===== config.mk =====
export PLATFORM = ihp-sg13g2
export DESIGN_NAME = gauss_row_sequencer_flat
export DESIGN_NICKNAME = d
export VERILOG_FILES = /design/src/rtl/gauss_row_if.sv /design/src/rtl/gauss_row_sequencer.sv /design/src/flat_wrapper.sv
export SDC_FILE = /design/constraint.sdc
export NUM_CORES = 1
export LEC_CHECK = 0
export BUFFER_PORTS_ARGS = -buffer_cell sg13g2_buf_2
export CAP_MARGIN = 20
export CORE_AREA = 18 18 81 84
export CTS_CLUSTER_SIZE = 6
export DETAILED_ROUTE_END_ITERATION = 7
export DIE_AREA = 0 0 99 102
export PLACE_DENSITY = 0.73
export SETUP_SLACK_MARGIN = 0.02
export SLEW_MARGIN = 0
export SYNTH_ARGS = -nofsm -noshare
export SYNTH_HDL_FRONTEND = slang
export SYNTH_SLANG_ARGS = --single-unit
export TNS_END_PERCENT = 50

===== constraint.sdc =====
create_clock -name clk -period 1.41 [get_ports clk]
set_clock_uncertainty 0.1 [all_clocks]
set_input_delay 0.141 -clock clk [delete_from_list [all_inputs] [get_ports clk]]
set_output_delay 0.141 -clock clk [all_outputs]
set_load 0.02 [all_outputs]

===== src/rtl/gauss_row_if.sv =====
// gauss_row_if: bundles the run handshake, row-memory read port, array
// column-0 slot controls and write-back strobe of gauss_row_sequencer.
//   slave  modport: the sequencer (drives everything except start/arr_r_flags)
//   master modport: the controller/array side
interface gauss_row_if #(
  parameter int N_ROWS = 16,
  parameter int N_COLS = 8,
  parameter int AW     = $clog2(N_ROWS),
  parameter int OW     = (N_COLS > 1) ? $clog2(N_COLS) : 1
) ();
  logic              start;
  logic              busy;
  logic              done;
  logic              success;
  logic              mem_rd_en;
  logic [AW-1:0]     mem_rd_addr;
  logic              arr_valid;
  logic              arr_start;
  logic              arr_first_pass;
  logic              arr_finish;
  logic              arr_zero;
  logic [N_COLS-1:0] arr_r_flags;
  logic              out_valid;
  logic [OW-1:0]     out_addr;

  modport slave (
    input  start, arr_r_flags,
    output busy, done, success, mem_rd_en, mem_rd_addr,
           arr_valid, arr_start, arr_first_pass, arr_finish, arr_zero,
           out_valid, out_addr
  );

  modport master (
    output start, arr_r_flags,
    input  busy, done, success, mem_rd_en, mem_rd_addr,
           arr_valid, arr_start, arr_first_pass, arr_finish, arr_zero,
           out_valid, out_addr
  );
endinterface


===== src/rtl/gauss_row_sequencer.sv =====
// gauss_row_sequencer: drives the single-pass GF(p) systemizer array.
// Streams N_ROWS memory rows into column 0 (start/first-pass markers), then
// N_COLS zero flush slots (finish/zero), and raises out_valid/out_addr as the
// pivot rows drain out PIPE_LAT cycles after each flush slot.
// Ports:
//   clk, rst  - clock, asynchronous active-high reset
//   bus       - gauss_row_if.slave (start/busy/done/success, mem_rd_*,
//               arr_*, arr_r_flags, out_valid/out_addr)
// Optional: define GAUSS_RANK_CHECK_EN to derive success from the diagonal
// r flags sampled on the first flush slot; otherwise success is always 1.
module gauss_row_sequencer #(
  parameter int N_ROWS   = 16,
  parameter int N_COLS   = 8,
  parameter int PIPE_LAT = 8,
  parameter int AW       = $clog2(N_ROWS),
  parameter int OW       = (N_COLS > 1) ? $clog2(N_COLS) : 1
) (
  input  logic     clk,
  input  logic     rst,
  gauss_row_if.slave bus
);

  typedef enum logic [2:0] {
    S_IDLE, S_FEED, S_FLUSH, S_DRAIN, S_DONE
  } state_t;

  localparam logic [AW-1:0] ADDR_LAST = AW'(N_ROWS - 1);
  localparam logic [OW-1:0] COL_LAST  = OW'(N_COLS - 1);

  state_t state, nxt;

  logic [AW-1:0]       addr;
  logic [OW-1:0]       flush_cnt;
  logic [OW-1:0]       out_cnt;
  logic [PIPE_LAT-1:0] drain_pipe;   // flush slot markers travelling through the array
  logic                accept;

  // slot fields before the alignment register
  logic slot_v, slot_start, slot_fp, slot_fin;

  assign accept = (state == S_IDLE) && bus.start;

  always_ff @(posedge clk or posedge rst) begin
    if (rst) state <= S_IDLE;
    else     state <= nxt;
  end

  always_comb begin
    nxt        = state;
    slot_v     = 1'b0;
    slot_start = 1'b0;
    slot_fp    = 1'b0;
    slot_fin   = 1'b0;
    unique case (state)
      S_IDLE:  if (bus.start) nxt = S_FEED;
      S_FEED: begin
        slot_v     = 1'b1;
        slot_fp    = 1'b1;
        slot_start = (addr == '0);
        if (addr == ADDR_LAST) nxt = S_FLUSH;
      end
      S_FLUSH: begin
        slot_v   = 1'b1;
        slot_fin = 1'b1;
        if (flush_cnt == COL_LAST) nxt = S_DRAIN;
      end
      // the last drained word can only land after FLUSH has ended
      S_DRAIN: if (bus.out_valid && out_cnt == COL_LAST) nxt = S_DONE;
      S_DONE:  nxt = S_IDLE;
      default: nxt = S_IDLE;
    endcase
  end

  assign bus.busy        = (state == S_FEED) || (state == S_FLUSH) || (state == S_DRAIN);
  assign bus.done        = (state == S_DONE);
  assign bus.mem_rd_en   = (state == S_FEED);
  assign bus.mem_rd_addr = addr;
  assign bus.out_addr    = out_cnt;
  assign bus.out_valid   = drain_pipe[PIPE_LAT-1];
  assign bus.arr_zero    = bus.arr_finish;

  always_ff @(posedge clk or posedge rst) begin
    if (rst) begin
      addr      <= '0;
      flush_cnt <= '0;
    end else begin
      if (state == S_FEED)  addr      <= (addr == ADDR_LAST)     ? '0 : addr + AW'(1);
      if (state == S_FLUSH) flush_cnt <= (flush_cnt == COL_LAST) ? '0 : flush_cnt + OW'(1);
    end
  end

  // out_valid may already fire during FLUSH for short pipelines, so the
  // output counter follows out_valid rather than the state.
  always_ff @(posedge clk or posedge rst) begin
    if (rst)                out_cnt <= '0;
    else if (accept)        out_cnt <= '0;
    else if (bus.out_valid) out_cnt <= (out_cnt == COL_LAST) ? '0 : out_cnt + OW'(1);
  end

  // slot register: aligns markers with the 1-cycle memory read data
  always_ff @(posedge clk or posedge rst) begin
    if (rst) begin
      bus.arr_valid      <= 1'b0;
      bus.arr_start      <= 1'b0;
      bus.arr_first_pass <= 1'b0;
      bus.arr_finish     <= 1'b0;
    end else begin
      bus.arr_valid      <= slot_v;
      bus.arr_start      <= slot_start;
      bus.arr_first_pass <= slot_fp;
      bus.arr_finish     <= slot_fin;
    end
  end

  always_ff @(posedge clk or posedge rst) begin
    if (rst) drain_pipe <= '0;
    else begin
      drain_pipe[0] <= bus.arr_finish;
      for (int i = 1; i < PIPE_LAT; i++) drain_pipe[i] <= drain_pipe[i-1];
    end
  end

  logic rank_ok;

`ifdef GAUSS_RANK_CHECK_EN
  logic              first_fin;   // registered alongside arr_finish: first flush slot
  logic [N_COLS-1:0] flags_cap;

  always_ff @(posedge clk or posedge rst) begin
    if (rst) begin
      first_fin <= 1'b0;
      flags_cap <= '0;
    end else begin
      first_fin <= (state == S_FLUSH) && (flush_cnt == '0);
      if (first_fin) flags_cap <= bus.arr_r_flags;
    end
  end

  assign rank_ok = &flags_cap;
`else
  logic unused_flags;
  assign unused_flags = ^bus.arr_r_flags;
  assign rank_ok      = 1'b1;
`endif

  always_ff @(posedge clk or posedge rst) begin
    if (rst)                                   bus.success <= 1'b0;
    else if (accept)                           bus.success <= 1'b0;
    else if (state == S_DRAIN && nxt == S_DONE) bus.success <= rank_ok;
  end

endmodule


===== src/flat_wrapper.sv =====
// flat-port wrapper written by rule: the top's interface ports become plain ports
module gauss_row_sequencer_flat 
#(
  parameter int N_ROWS   = 16,
  parameter int N_COLS   = 8,
  parameter int PIPE_LAT = 8,
  parameter int AW       = $clog2(N_ROWS),
  parameter int OW       = (N_COLS > 1) ? $clog2(N_COLS) : 1
)
  (clk, rst, bus_start, bus_arr_r_flags, bus_busy, bus_done, bus_success, bus_mem_rd_en, bus_mem_rd_addr, bus_arr_valid, bus_arr_start, bus_arr_first_pass, bus_arr_finish, bus_arr_zero, bus_out_valid, bus_out_addr);
  gauss_row_if #(.N_ROWS(N_ROWS), .N_COLS(N_COLS), .AW(AW), .OW(OW)) bus_i ();
  input  logic clk;
  input  logic rst;
  input wire logic [$bits(bus_i.start)-1:0] bus_start;
  input wire logic [$bits(bus_i.arr_r_flags)-1:0] bus_arr_r_flags;
  output wire logic [$bits(bus_i.busy)-1:0] bus_busy;
  output wire logic [$bits(bus_i.done)-1:0] bus_done;
  output wire logic [$bits(bus_i.success)-1:0] bus_success;
  output wire logic [$bits(bus_i.mem_rd_en)-1:0] bus_mem_rd_en;
  output wire logic [$bits(bus_i.mem_rd_addr)-1:0] bus_mem_rd_addr;
  output wire logic [$bits(bus_i.arr_valid)-1:0] bus_arr_valid;
  output wire logic [$bits(bus_i.arr_start)-1:0] bus_arr_start;
  output wire logic [$bits(bus_i.arr_first_pass)-1:0] bus_arr_first_pass;
  output wire logic [$bits(bus_i.arr_finish)-1:0] bus_arr_finish;
  output wire logic [$bits(bus_i.arr_zero)-1:0] bus_arr_zero;
  output wire logic [$bits(bus_i.out_valid)-1:0] bus_out_valid;
  output wire logic [$bits(bus_i.out_addr)-1:0] bus_out_addr;
  assign bus_i.start = bus_start;
  assign bus_i.arr_r_flags = bus_arr_r_flags;
  assign bus_busy = bus_i.busy;
  assign bus_done = bus_i.done;
  assign bus_success = bus_i.success;
  assign bus_mem_rd_en = bus_i.mem_rd_en;
  assign bus_mem_rd_addr = bus_i.mem_rd_addr;
  assign bus_arr_valid = bus_i.arr_valid;
  assign bus_arr_start = bus_i.arr_start;
  assign bus_arr_first_pass = bus_i.arr_first_pass;
  assign bus_arr_finish = bus_i.arr_finish;
  assign bus_arr_zero = bus_i.arr_zero;
  assign bus_out_valid = bus_i.out_valid;
  assign bus_out_addr = bus_i.out_addr;
  gauss_row_sequencer #(.N_ROWS(N_ROWS), .N_COLS(N_COLS), .PIPE_LAT(PIPE_LAT), .AW(AW), .OW(OW)) u_core (.clk(clk), .rst(rst), .bus(bus_i));
endmodule

==> PnR_summary.wiki, run 1 <==
{| class="wikitable"
! Metric !! Value
|-
| Die outline area || 10100 sq um
|-
| Post-route cell area || 2079 sq um
|-
| Post-synthesis cell type with the largest combined area || dfrbpq_1
|-
| Max-fanout violation count || 0
|-
| Clock Path Buffers || 2
|-
| Critical Path Fanout Max || 6
|-
| Mapped cell area || 1883 sq um
|-
| Unrepaired setup endpoints after global routing || false
|-
| Result of the run || finished clean
|-
| IO Count || 28
|-
| Critical path's slowest cell || dfrbpq_1
|-
| Start-to-end type of the worst setup path || flop to output pin
|-
| WL Metal4 || 35 um
|-
| Flops & latches, synth || 26
|-
| Remaining routing DRC violations || 0
|-
| CP Cell Sequence || buf_1 > nand2b_1 > nor2_2 > buf_2
|-
| Number of clock buffers inserted by TritonCTS || 5
|-
| Die W || 99 um
|-
| Crit path max-delay family || buffers and inverters
|-
| Layout overhead on the synthesized area || 10.40%
|-
| Maxcap violations || 0
|-
| # setup viols final || 0
|-
| Flop pwr share || 66.5%
|-
| Worst-margin pin slew || 0.2283 ns
|-
| Ratio of cells with drive above 1 in the final layout || 25.45%
|-
| Cell area power density || 1131 nW/um^2
|-
| Proportion of total power due to net switching || 25.18%
|-
| Buffers and inverters on the worst path || 2
|-
| Clock tree root driver cell || buf_2
|-
| Maximum number of pins on one net before global-route repair || 9
|-
| Final period util || 87.89%
|-
| Total of cells resized after clock tree synthesis || 0
|-
| Type of the worst min-delay path || input pin to flop
|-
| Die extent in y || 102 um
|-
| Top achievable clock speed || 806.9 MHz
|-
| Placed standard-cell area || 2023 sq um
|-
| Inserted Diodes || 0
|-
| Final RePlAce weighted congestion || 0.4778
|-
| Worst-case vdd ir drop || 4759 uV
|-
| Maximum single-stage delay on the critical path || 0.24 ns
|-
| Metal3 Wirelength || 1269 um
|-
| Kind of end point of the critical path || output pin
|-
| Count of TritonRoute iterations in the first routing pass || 4
|-
| Clock share of power || 9.2%
|-
| Aggregate negative setup slack || 0 ns
|-
| Primary flip-flop cell chosen by synthesis mapping || dfrbpq_1
|-
| Number of global-route vias before repair || 698
|-
| Ranking of synthesized cells by instance count || dfrbpq_1, inv_1, nor2_1, xnor2_1, nor3_1
|-
| Yosys cell types || 25
|-
| Tmin final || 1.239 ns
|-
| Hold Fails Final Rpt || 0
|-
| Critical Path Start Type || flop
|-
| Initial core utilization || 46.97%
|-
| Number of antenna violations at the first check in global routing || 0
|-
| Post-route Metal2 wirelength || 1277 um
|-
| Number of tap instances || 0
|-
| Initial drt markers || 53
|-
| Cts-stage hold buffer count || 0
|-
| Static Leak || 128.2 nW
|-
| Post-Synthesis Cells || 81
|-
| DR WL/cell || 23.47 um
|-
| DR vias/cell || 5.809
|-
| Buffers added on ports || 19
|-
| Most used standard cell by instance count after synthesis || dfrbpq_1
|-
| Data required time of the worst path || 1.17 ns
|-
| Post-DP HPWL || 1865 um
|-
| Sequential fraction of the synthesis area || 67.63%
|-
| Number of nets with antenna violations after detailed routing || 0
|-
| Clock-pin slew on the worst setup and hold paths || 0.07 ns
|-
| All-layer global routing usage || 4.015%
|-
| Internal power consumption || 0.001759 W
|-
| CTS sink cnt || 26
|-
| Top-area cell type share of the netlist area || 67.63%
|-
| Global-route wire length before repair || 4298 um
|-
| Average size of a mapped cell || 23.25 sq um
|-
| Synth top area cells || dfrbpq_1, xnor2_1, xor2_1, buf_16, nor3_1
|-
| Setup bufs post-CTS || 0
|-
| Worst-Skew Late Latency || 0.20 ns
|-
| Combinational share of power || 24.3%
|-
| DRT Wirelength || 2582 um
|-
| Core area || 4010 sq um
|-
| FP Rows || 17
|-
| Final-stage net count || 121
|-
| Normalized max-slew margin || 90.89%
|-
| Number of vias in the routed layout || 639
|-
| Max-slew violation count || 0
|-
| CP Data Arrival Time || 1.00 ns
|-
| Leftover overflow at the end of global routing || 0
|-
| Post-Synthesis Net Count || 92
|-
| Clock tree from TritonCTS || done
|-
| CTS H-tree lvls || 2
|-
| Net switching power || 0.0005920 W
|-
| YS warnings || 1
|}
-- through the flow --
step / hold WS (ns) / util [%] / worst slack (ns) / power [W] / cells
2_1_floorplan: 0.08358 / - / 0.5140 / 0.002019 / 81
3_3_place_gp: 0.08500 / 50.45 / 0.4381 / 0.002139 / 103
3_5_place_dp: 0.08422 / 50.45 / 0.4155 / 0.002163 / 103
4_1_cts: 0.08378 / 51.86 / 0.1617 / 0.002381 / 110
5_1_grt: 0.08219 / 51.86 / 0.05289 / 0.002481 / 110
6_report: 0.08848 / 51.86 / 0.1707 / 0.002351 / 110
-- worst paths after layout --
check                                startpoint  slack (ns)                   endpoint  depth (start not counted)
max                             u_core.state[0]        0.17              bus_mem_rd_en                          4
min                                   bus_start        0.09         u_core.bus.success                          4
max reg2reg                     u_core.state[1]        0.40  u_core.bus.mem_rd_addr[3]                          4
min reg2reg                u_core.drain_pipe[4]        0.10       u_core.drain_pipe[5]                          0
max in group asynchronous                   rst        0.77       u_core.drain_pipe[4]                          3
min in group asynchronous                   rst        0.16     u_core.bus.out_addr[1]                          2
-- cell type report --
cell class                      count  area (sq um)
Fill cell                         237          1931
Sequential cell                    26          1274
Multi-Input combinational cell     45         495.3
Timing Repair Buffer               25         215.9
Clock buffer                        5         45.36
Inverter                            7         38.10
Clock inverter                      2         10.89
-- tightest hold or removal path, cell delays in order --
cell and delay, ns:
buf_2 0.06, inv_1 0.04, nor4_2 0.05, a21oi_1 0.04
-- sequential cells by signal (all words and copies together) (netlist names) --
name and cells:
u_core.bus.out_addr 3, u_core.bus.arr_finish 1, u_core.bus.mem_rd_addr 4, u_core.state 3, u_core.flush_cnt 3, u_core.bus.arr_first_pass 1
u_core.bus.success 1, u_core.drain_pipe 8, u_core.bus.arr_valid 1, u_core.bus.arr_start 1
-- layout by cell type, fill, tap and decap left out, types with 2 or more instances in the layout --
cell      Yosys  routed
dfrbpq_1     26      26
buf_2         0      24
inv_1         7       9
xnor2_1       6       6
nor2_1        6       6
buf_1         1       6
nor3_1        5       5
xor2_1        4       4
nand2_1       3       3
nand3_1       3       3
nor4_1        2       2
and4_1        2       2
a21oi_1       2       2
and2_1        2       2
-- routing by layer --
| layer | GRT usage, % | part of all wire (%) | up-vias |
|---|---|---|---|
| Metal3 | 6.875 | 49 | 11 |
| Metal4 | 0 | 1.4 | 0 |
| Metal1 | - | - | 340 |
| Metal5 | 0 | 0 | - |
| Metal2 | 9.403 | 49 | 288 |
-- cells by family (layout without fill, tap and decap cells) --
logic type                count (synthesis)  after routing  synth area share, %
AOI/OAI and AO/OA                         2              2               0.9634
DFF                                      26             26                67.63
xor gates and xnor gates                 10             10                7.707
buffers and inverters                    10             39                6.069
and+or+nand+nor                          33             33                17.63
-- power groups by stage --
| stage | clock network [W] | registers (W) | logic [W] |
|---|---|---|---|
| after floorplan | 0 | 0.00163 | 0.000384 |
| after global placement | 0 | 0.00157 | 0.000565 |
| after detailed placement | 0 | 0.00159 | 0.000576 |
| after CTS | 0.000228 | 0.00157 | 0.000585 |
| after global routing | 0.000255 | 0.00159 | 0.000631 |
| final | 0.000216 | 0.00156 | 0.000571 |
Power figures use the tool's default switching activity.
==> run 2: changes to the inputs <==
--- a/config.mk
+++ b/config.mk
@@ -12,7 +12,7 @@
 export DETAILED_ROUTE_END_ITERATION = 7
 export DIE_AREA = 0 0 99 102
 export PLACE_DENSITY = 0.73
-export SETUP_SLACK_MARGIN = 0.02
+export SETUP_SLACK_MARGIN = 0.2
 export SLEW_MARGIN = 0
 export SYNTH_ARGS = -nofsm -noshare
 export SYNTH_HDL_FRONTEND = slang
==> PnR_summary.wiki, run 2 (same netlist as run 1, synthesis figures left out) <==
{| class="wikitable"
! Metric !! Value
|-
| Result of the run || finished clean
|-
| Core area || 4010 sq um
|-
| Number of nets with antenna violations after detailed routing || 0
|-
| Number of antenna violations at the first check in global routing || 0
|-
| Remaining routing DRC violations || 0
|-
| Leftover overflow at the end of global routing || 0
|-
| DRT Wirelength || 2600 um
|-
| Number of filler instances in the final layout || 234
|-
| # setup viols final || 0
|-
| Type of the worst min-delay path || input pin to flop
|-
| Most used cell, CP || buf_2
|-
| Aggregate negative setup slack || 0 ns
|-
| Largest register by flop count || u_core.drain_pipe
|-
| Pre-CTS worst setup slack || 0.4155 ns
|-
| All-layer global routing usage || 4.015%
|-
| Max-slew violation count || 0
|-
| Layout overhead on the synthesized area || 11.75%
|-
| Cts-stage hold buffer count || 0
|-
| Data required time of the worst path || 1.17 ns
|-
| Worst-case vdd ir drop || 4761 uV
|-
| Buffers and inverters on the worst path || 2
|-
| Kind of end point of the critical path || output pin
|-
| Top library cells by usage in the layout, fill and taps aside || buf_2, dfrbpq_1, inv_1, buf_1
|-
| Number of vias in the routed layout || 651
|-
| Die outline area || 10100 sq um
|-
| Max-fanout violation count || 0
|-
| CTS sink cnt || 26
|-
| Unrepaired setup endpoints after global routing || false
|-
| Initial drt markers || 48
|-
| Maximum single-stage delay on the critical path || 0.23 ns
|-
| Number of tap instances || 0
|-
| CP Data Arrival Time || 0.89 ns
|-
| Worst-Skew Late Latency || 0.20 ns
|-
| Count of TritonRoute iterations in the first routing pass || 4
|-
| Number of clock buffers inserted by TritonCTS || 5
|-
| DR WL/cell || 23.01 um
|-
| Start-to-end type of the worst setup path || flop to output pin
|-
| Cell area power density || 1127 nW/um^2
|-
| Initial core utilization || 46.97%
|-
| FP Rows || 17
|-
| Clock tree from TritonCTS || done
|-
| Final core area utilization || 52.49%
|-
| Global-route wire length before repair || 4298 um
|-
| Final RePlAce weighted congestion || 0.4778
|-
| Clock-pin slew on the worst setup and hold paths || 0.07 ns
|-
| Final-stage net count || 124
|-
| Final period util || 79.96%
|-
| Worst-margin pin slew || 0.2335 ns
|-
| Die extent in y || 102 um
|-
| DR vias/cell || 5.761
|-
| Clock tree root driver cell || buf_2
|-
| Inserted Diodes || 0
|-
| Worst setup slack after layout || 0.2826 ns
|-
| Buffers added on ports || 19
|-
| Maximum number of pins on one net before global-route repair || 9
|-
| Maxcap violations || 0
|-
| Normalized max-slew margin || 90.69%
|-
| Tmin final || 1.127 ns
|-
| Critical Path Fanout Max || 6
|-
| Top achievable clock speed || 887.0 MHz
|-
| Clock Path Buffers || 2
|-
| Die W || 99 um
|-
| CP Cell Sequence || buf_2 > nand2b_1 > nor2_2 > buf_2
|-
| Number of flip-flops in the largest register || 8
|-
| Crit path max-delay family || flip-flops
|-
| Hold Fails Final Rpt || 0
|-
| Static Leak || 127.5 nW
|-
| CTS H-tree lvls || 2
|-
| Post-DP HPWL || 1865 um
|-
| Number of global-route vias before repair || 698
|-
| Ratio of cells with drive above 1 in the final layout || 26.55%
|-
| IO Count || 28
|-
| Critical Path Start Type || flop
|-
| Critical path's slowest cell || dfrbpq_2
|}
## run 2: metrics by stage
| step | instance area [sq um] | instances | hold WS, ns | total power [W] |
|---|---|---|---|---|
| 3_3_place_gp | 2023 | 103 | 0.08500 | 0.002139 |
| 2_1_floorplan | 1883 | 81 | 0.08358 | 0.002019 |
| 3_5_place_dp | 2023 | 103 | 0.08422 | 0.002163 |
| 5_1_grt | 2105 | 113 | 0.08209 | 0.002501 |
| 4_1_cts | 2081 | 110 | 0.08378 | 0.002384 |
| 6_report | 2105 | 113 | 0.08818 | 0.002371 |
## run 2: worst reg2reg max path, delay by kind of cell (launching register included)
| kind | cells | stage delay, ns |
|---|---|---|
| simple gates | 2 | 0.28 |
| buf+inv | 1 | 0.14 |
| xor+xnor | 1 | 0.12 |
| flops | 1 | 0.25 |
## run 2: layer usage
layer	up-vias	GRT usage [%]	routed length [um]	share of wire, %
Metal1	347	-	-	-
Metal2	296	9.403	1314	51
Metal3	8	6.875	1264	49
Metal4	0	0	21	0.81
Metal5	-	0	0	0
## run 2: where the power goes
group | internal, W | switching [W]
sequential | 0.00143 | 0.000137
clock | 0.0000755 | 0.000141
combinational | 0.000268 | 0.000320
total | 0.00177 | 0.000598
## run 2: cell type report
class / instances / area [sq um] / share of cell area, %
Sequential cell: 26 / 1276 / 60.60
Timing Repair Buffer: 28 / 239.5 / 11.38
Clock buffer: 5 / 45.36 / 2.155
Multi-Input combinational cell: 45 / 495.3 / 23.53
Clock inverter: 2 / 10.89 / 0.5172
Inverter: 7 / 38.10 / 1.810
## run 2: path summary, 6_finish.rpt
kind	start	end	slack, ns	depth (start not counted)
min reg2reg	u_core.drain_pipe[4]	u_core.drain_pipe[5]	0.10	0
max	u_core.state[0]	bus_mem_rd_en	0.28	4
min	bus_start	u_core.bus.success	0.09	4
max reg2reg	u_core.state[1]	u_core.bus.mem_rd_addr[3]	0.40	4
max in group asynchronous	rst	u_core.drain_pipe[4]	0.77	3
min in group asynchronous	rst	u_core.bus.out_addr[1]	0.16	2
## run 2: what timing repair did
item                       in CTS  in global routing
setup buffers                   0                  3
setup endpoints to repair       1                  1
resized for setup               1                  1
pin swaps                       0                  1
==> run 3: changes to the inputs <==
==> constraint.sdc (replaced) <==
create_clock -name clk -period 1.1 [get_ports clk]
set_clock_uncertainty 0.1 [all_clocks]
set_input_delay 0.11 -clock clk [delete_from_list [all_inputs] [get_ports clk]]
set_output_delay 0.11 -clock clk [all_outputs]
set_load 0.02 [all_outputs]
==> PnR_summary.wiki, run 3 (same netlist as run 1, synthesis figures left out) <==
{| class="wikitable"
! Metric !! Value
|-
| Result of the run || finished clean
|-
| Initial drt markers || 38
|-
| Number of nets with antenna violations after detailed routing || 0
|-
| Leftover overflow at the end of global routing || 0
|-
| Number of global-route vias before repair || 738
|-
| CP Cell Sequence || buf_2 > nand2b_2 > nor4_1 > or4_1
|-
| Die extent in y || 102 um
|-
| Number of clock buffers inserted by TritonCTS || 5
|-
| FP Rows || 17
|-
| Cell area power density || 1411 nW/um^2
|-
| DR WL/cell || 23.47 um
|-
| DR vias/cell || 5.448
|-
| Number of antenna violations at the first check in global routing || 0
|-
| Post-DP HPWL || 1947 um
|-
| Final period util || 84.87%
|-
| Minimum setup slack among reg-to-reg paths || 0.17 ns
|-
| Static Leak || 119.9 nW
|-
| Global-route wire length before repair || 4608 um
|-
| Final core area utilization || 56.33%
|-
| Maximum number of pins on one net before global-route repair || 9
|-
| Hold Fails Final Rpt || 0
|-
| Critical path's slowest cell || dfrbpq_2
|-
| Post-route Metal2 wirelength || 1513 um
|-
| Aggregate negative setup slack || 0 ns
|-
| Clock tree root driver cell || buf_2
|-
| Clock-pin slew on the worst setup and hold paths || 0.07 ns
|-
| Die outline area || 10100 sq um
|-
| Tmin final || 0.9336 ns
|-
| Number of flip-flops in the largest register || 8
|-
| CTS sink cnt || 26
|-
| Inserted Diodes || 0
|-
| Start-to-end type of the worst setup path || flop to flop
|-
| Pre-CTS worst setup slack || 0.2036 ns
|-
| Data required time of the worst path || 1.09 ns
|-
| Final-stage net count || 136
|-
| Worst-case vdd ir drop || 7191 uV
|-
| Layout overhead on the synthesized area || 19.94%
|-
| Worst setup slack after layout || 0.1664 ns
|-
| Worst-margin pin slew || 0.1982 ns
|-
| Number of vias in the routed layout || 681
|-
| Largest register by flop count || u_core.drain_pipe
|-
| Max-fanout violation count || 0
|-
| Hold Crit Start || u_core.drain_pipe[6]
|-
| Initial core utilization || 46.97%
|-
| Worst-Skew Late Latency || 0.20 ns
|-
| Buffers and inverters on the worst path || 1
|-
| Final RePlAce weighted congestion || 0.4765
|-
| Most common cell after layout, fill and taps aside || buf_2
|-
| All-layer global routing usage || 4.328%
|-
| WL Metal4 || 76 um
|-
| Critical Path Fanout Max || 4
|-
| Maximum single-stage delay on the critical path || 0.21 ns
|-
| Cts-stage hold buffer count || 0
|-
| Unrepaired setup endpoints after global routing || true
|-
| DRT Wirelength || 2934 um
|-
| Buffers added on ports || 19
|-
| Final Total Pwr || 0.003187 W
|-
| Number of tap instances || 0
|-
| Remaining routing DRC violations || 0
|-
| Count of TritonRoute iterations in the first routing pass || 4
|-
| # setup viols final || 0
|-
| Kind of end point of the critical path || flop
|-
| Clock tree from TritonCTS || done
|-
| Type of the worst min-delay path || flop to flop
|-
| Top achievable clock speed || 1071 MHz
|-
| IO Count || 28
|-
| Top library cells by usage in the layout, fill and taps aside || buf_2, dfrbpq_1, buf_1, inv_1, xnor2_1
|-
| Crit path max-delay family || simple AND/OR/NAND/NOR gates
|-
| CP Data Arrival Time || 0.92 ns
|-
| Max-slew violation count || 0
|-
| Die W || 99 um
|-
| CP Launch Point || u_core.state[2]
|-
| Worst R2R Start || u_core.state[2]
|-
| Clock Path Buffers || 2
|-
| Ratio of cells with drive above 1 in the final layout || 34.40%
|-
| Metal3 Wirelength || 1345 um
|-
| CTS H-tree lvls || 2
|-
| Critical Path Start Type || flop
|-
| Normalized max-slew margin || 92.10%
|-
| Core area || 4010 sq um
|-
| Maxcap violations || 0
|}
-- run 3: path summary, 6_finish.rpt --
kind,endpoint,depth (start not counted)
min in group asynchronous,u_core.drain_pipe[7],2
setup / recovery,u_core.state[0],4
setup reg to reg,u_core.state[0],4
hold / removal,u_core.drain_pipe[7],0
max in group asynchronous,u_core.state[0],3
hold reg to reg,u_core.drain_pipe[7],0
-- run 3: worst reg2reg max path: cells and delay by family (launching register included) --
kind                   cells  stage delay [ns]
buffers and inverters      1             0.09
DFF                        1             0.21
and+or+nand+nor            3             0.43
-- run 3: timing repair --
action	4_1_cts	5_1_grt
setup buffers	10	5
resized for setup	4	11
cloned	0	0
setup endpoints to repair	8	16
pin swaps	1	4
endpoints found under the hold margin	0	0
-- run 3: metrics by stage --
step	cells	instance area [sq um]	hold WS [ns]
detailed placement	103	2025	0.08548
global placement	103	2025	0.08506
floorplan	81	1883	0.08358
CTS	120	2165	0.04891
finish	125	2259	0.1038
global route	125	2259	0.1108
-- run 3: final cells by class --
class	count	area [sq um]
Clock buffer	5	45.36
Multi-Input combinational cell	45	518.9
Clock inverter	2	10.89
Sequential cell	26	1283
Inverter	7	38.10
Fill cell	226	1751
Timing Repair Buffer	40	362.9
-- run 3: per-layer routing --
| metal | part of all wire [%] | track usage, % |
|---|---|---|
| Metal2 | 52 | 10.53 |
| Metal3 | 46 | 7.098 |
| Metal4 | 2.6 | 0 |
| Metal5 | 0 | 0 |
-- run 3: report_power, final --
group	total, W	internal [W]	switching (W)
sequential	0.00202	0.00184	0.000179
combinational	0.000885	0.000421	0.000464
clock	0.000279	0.0000968	0.000182
total	0.00319	0.00236	0.000825
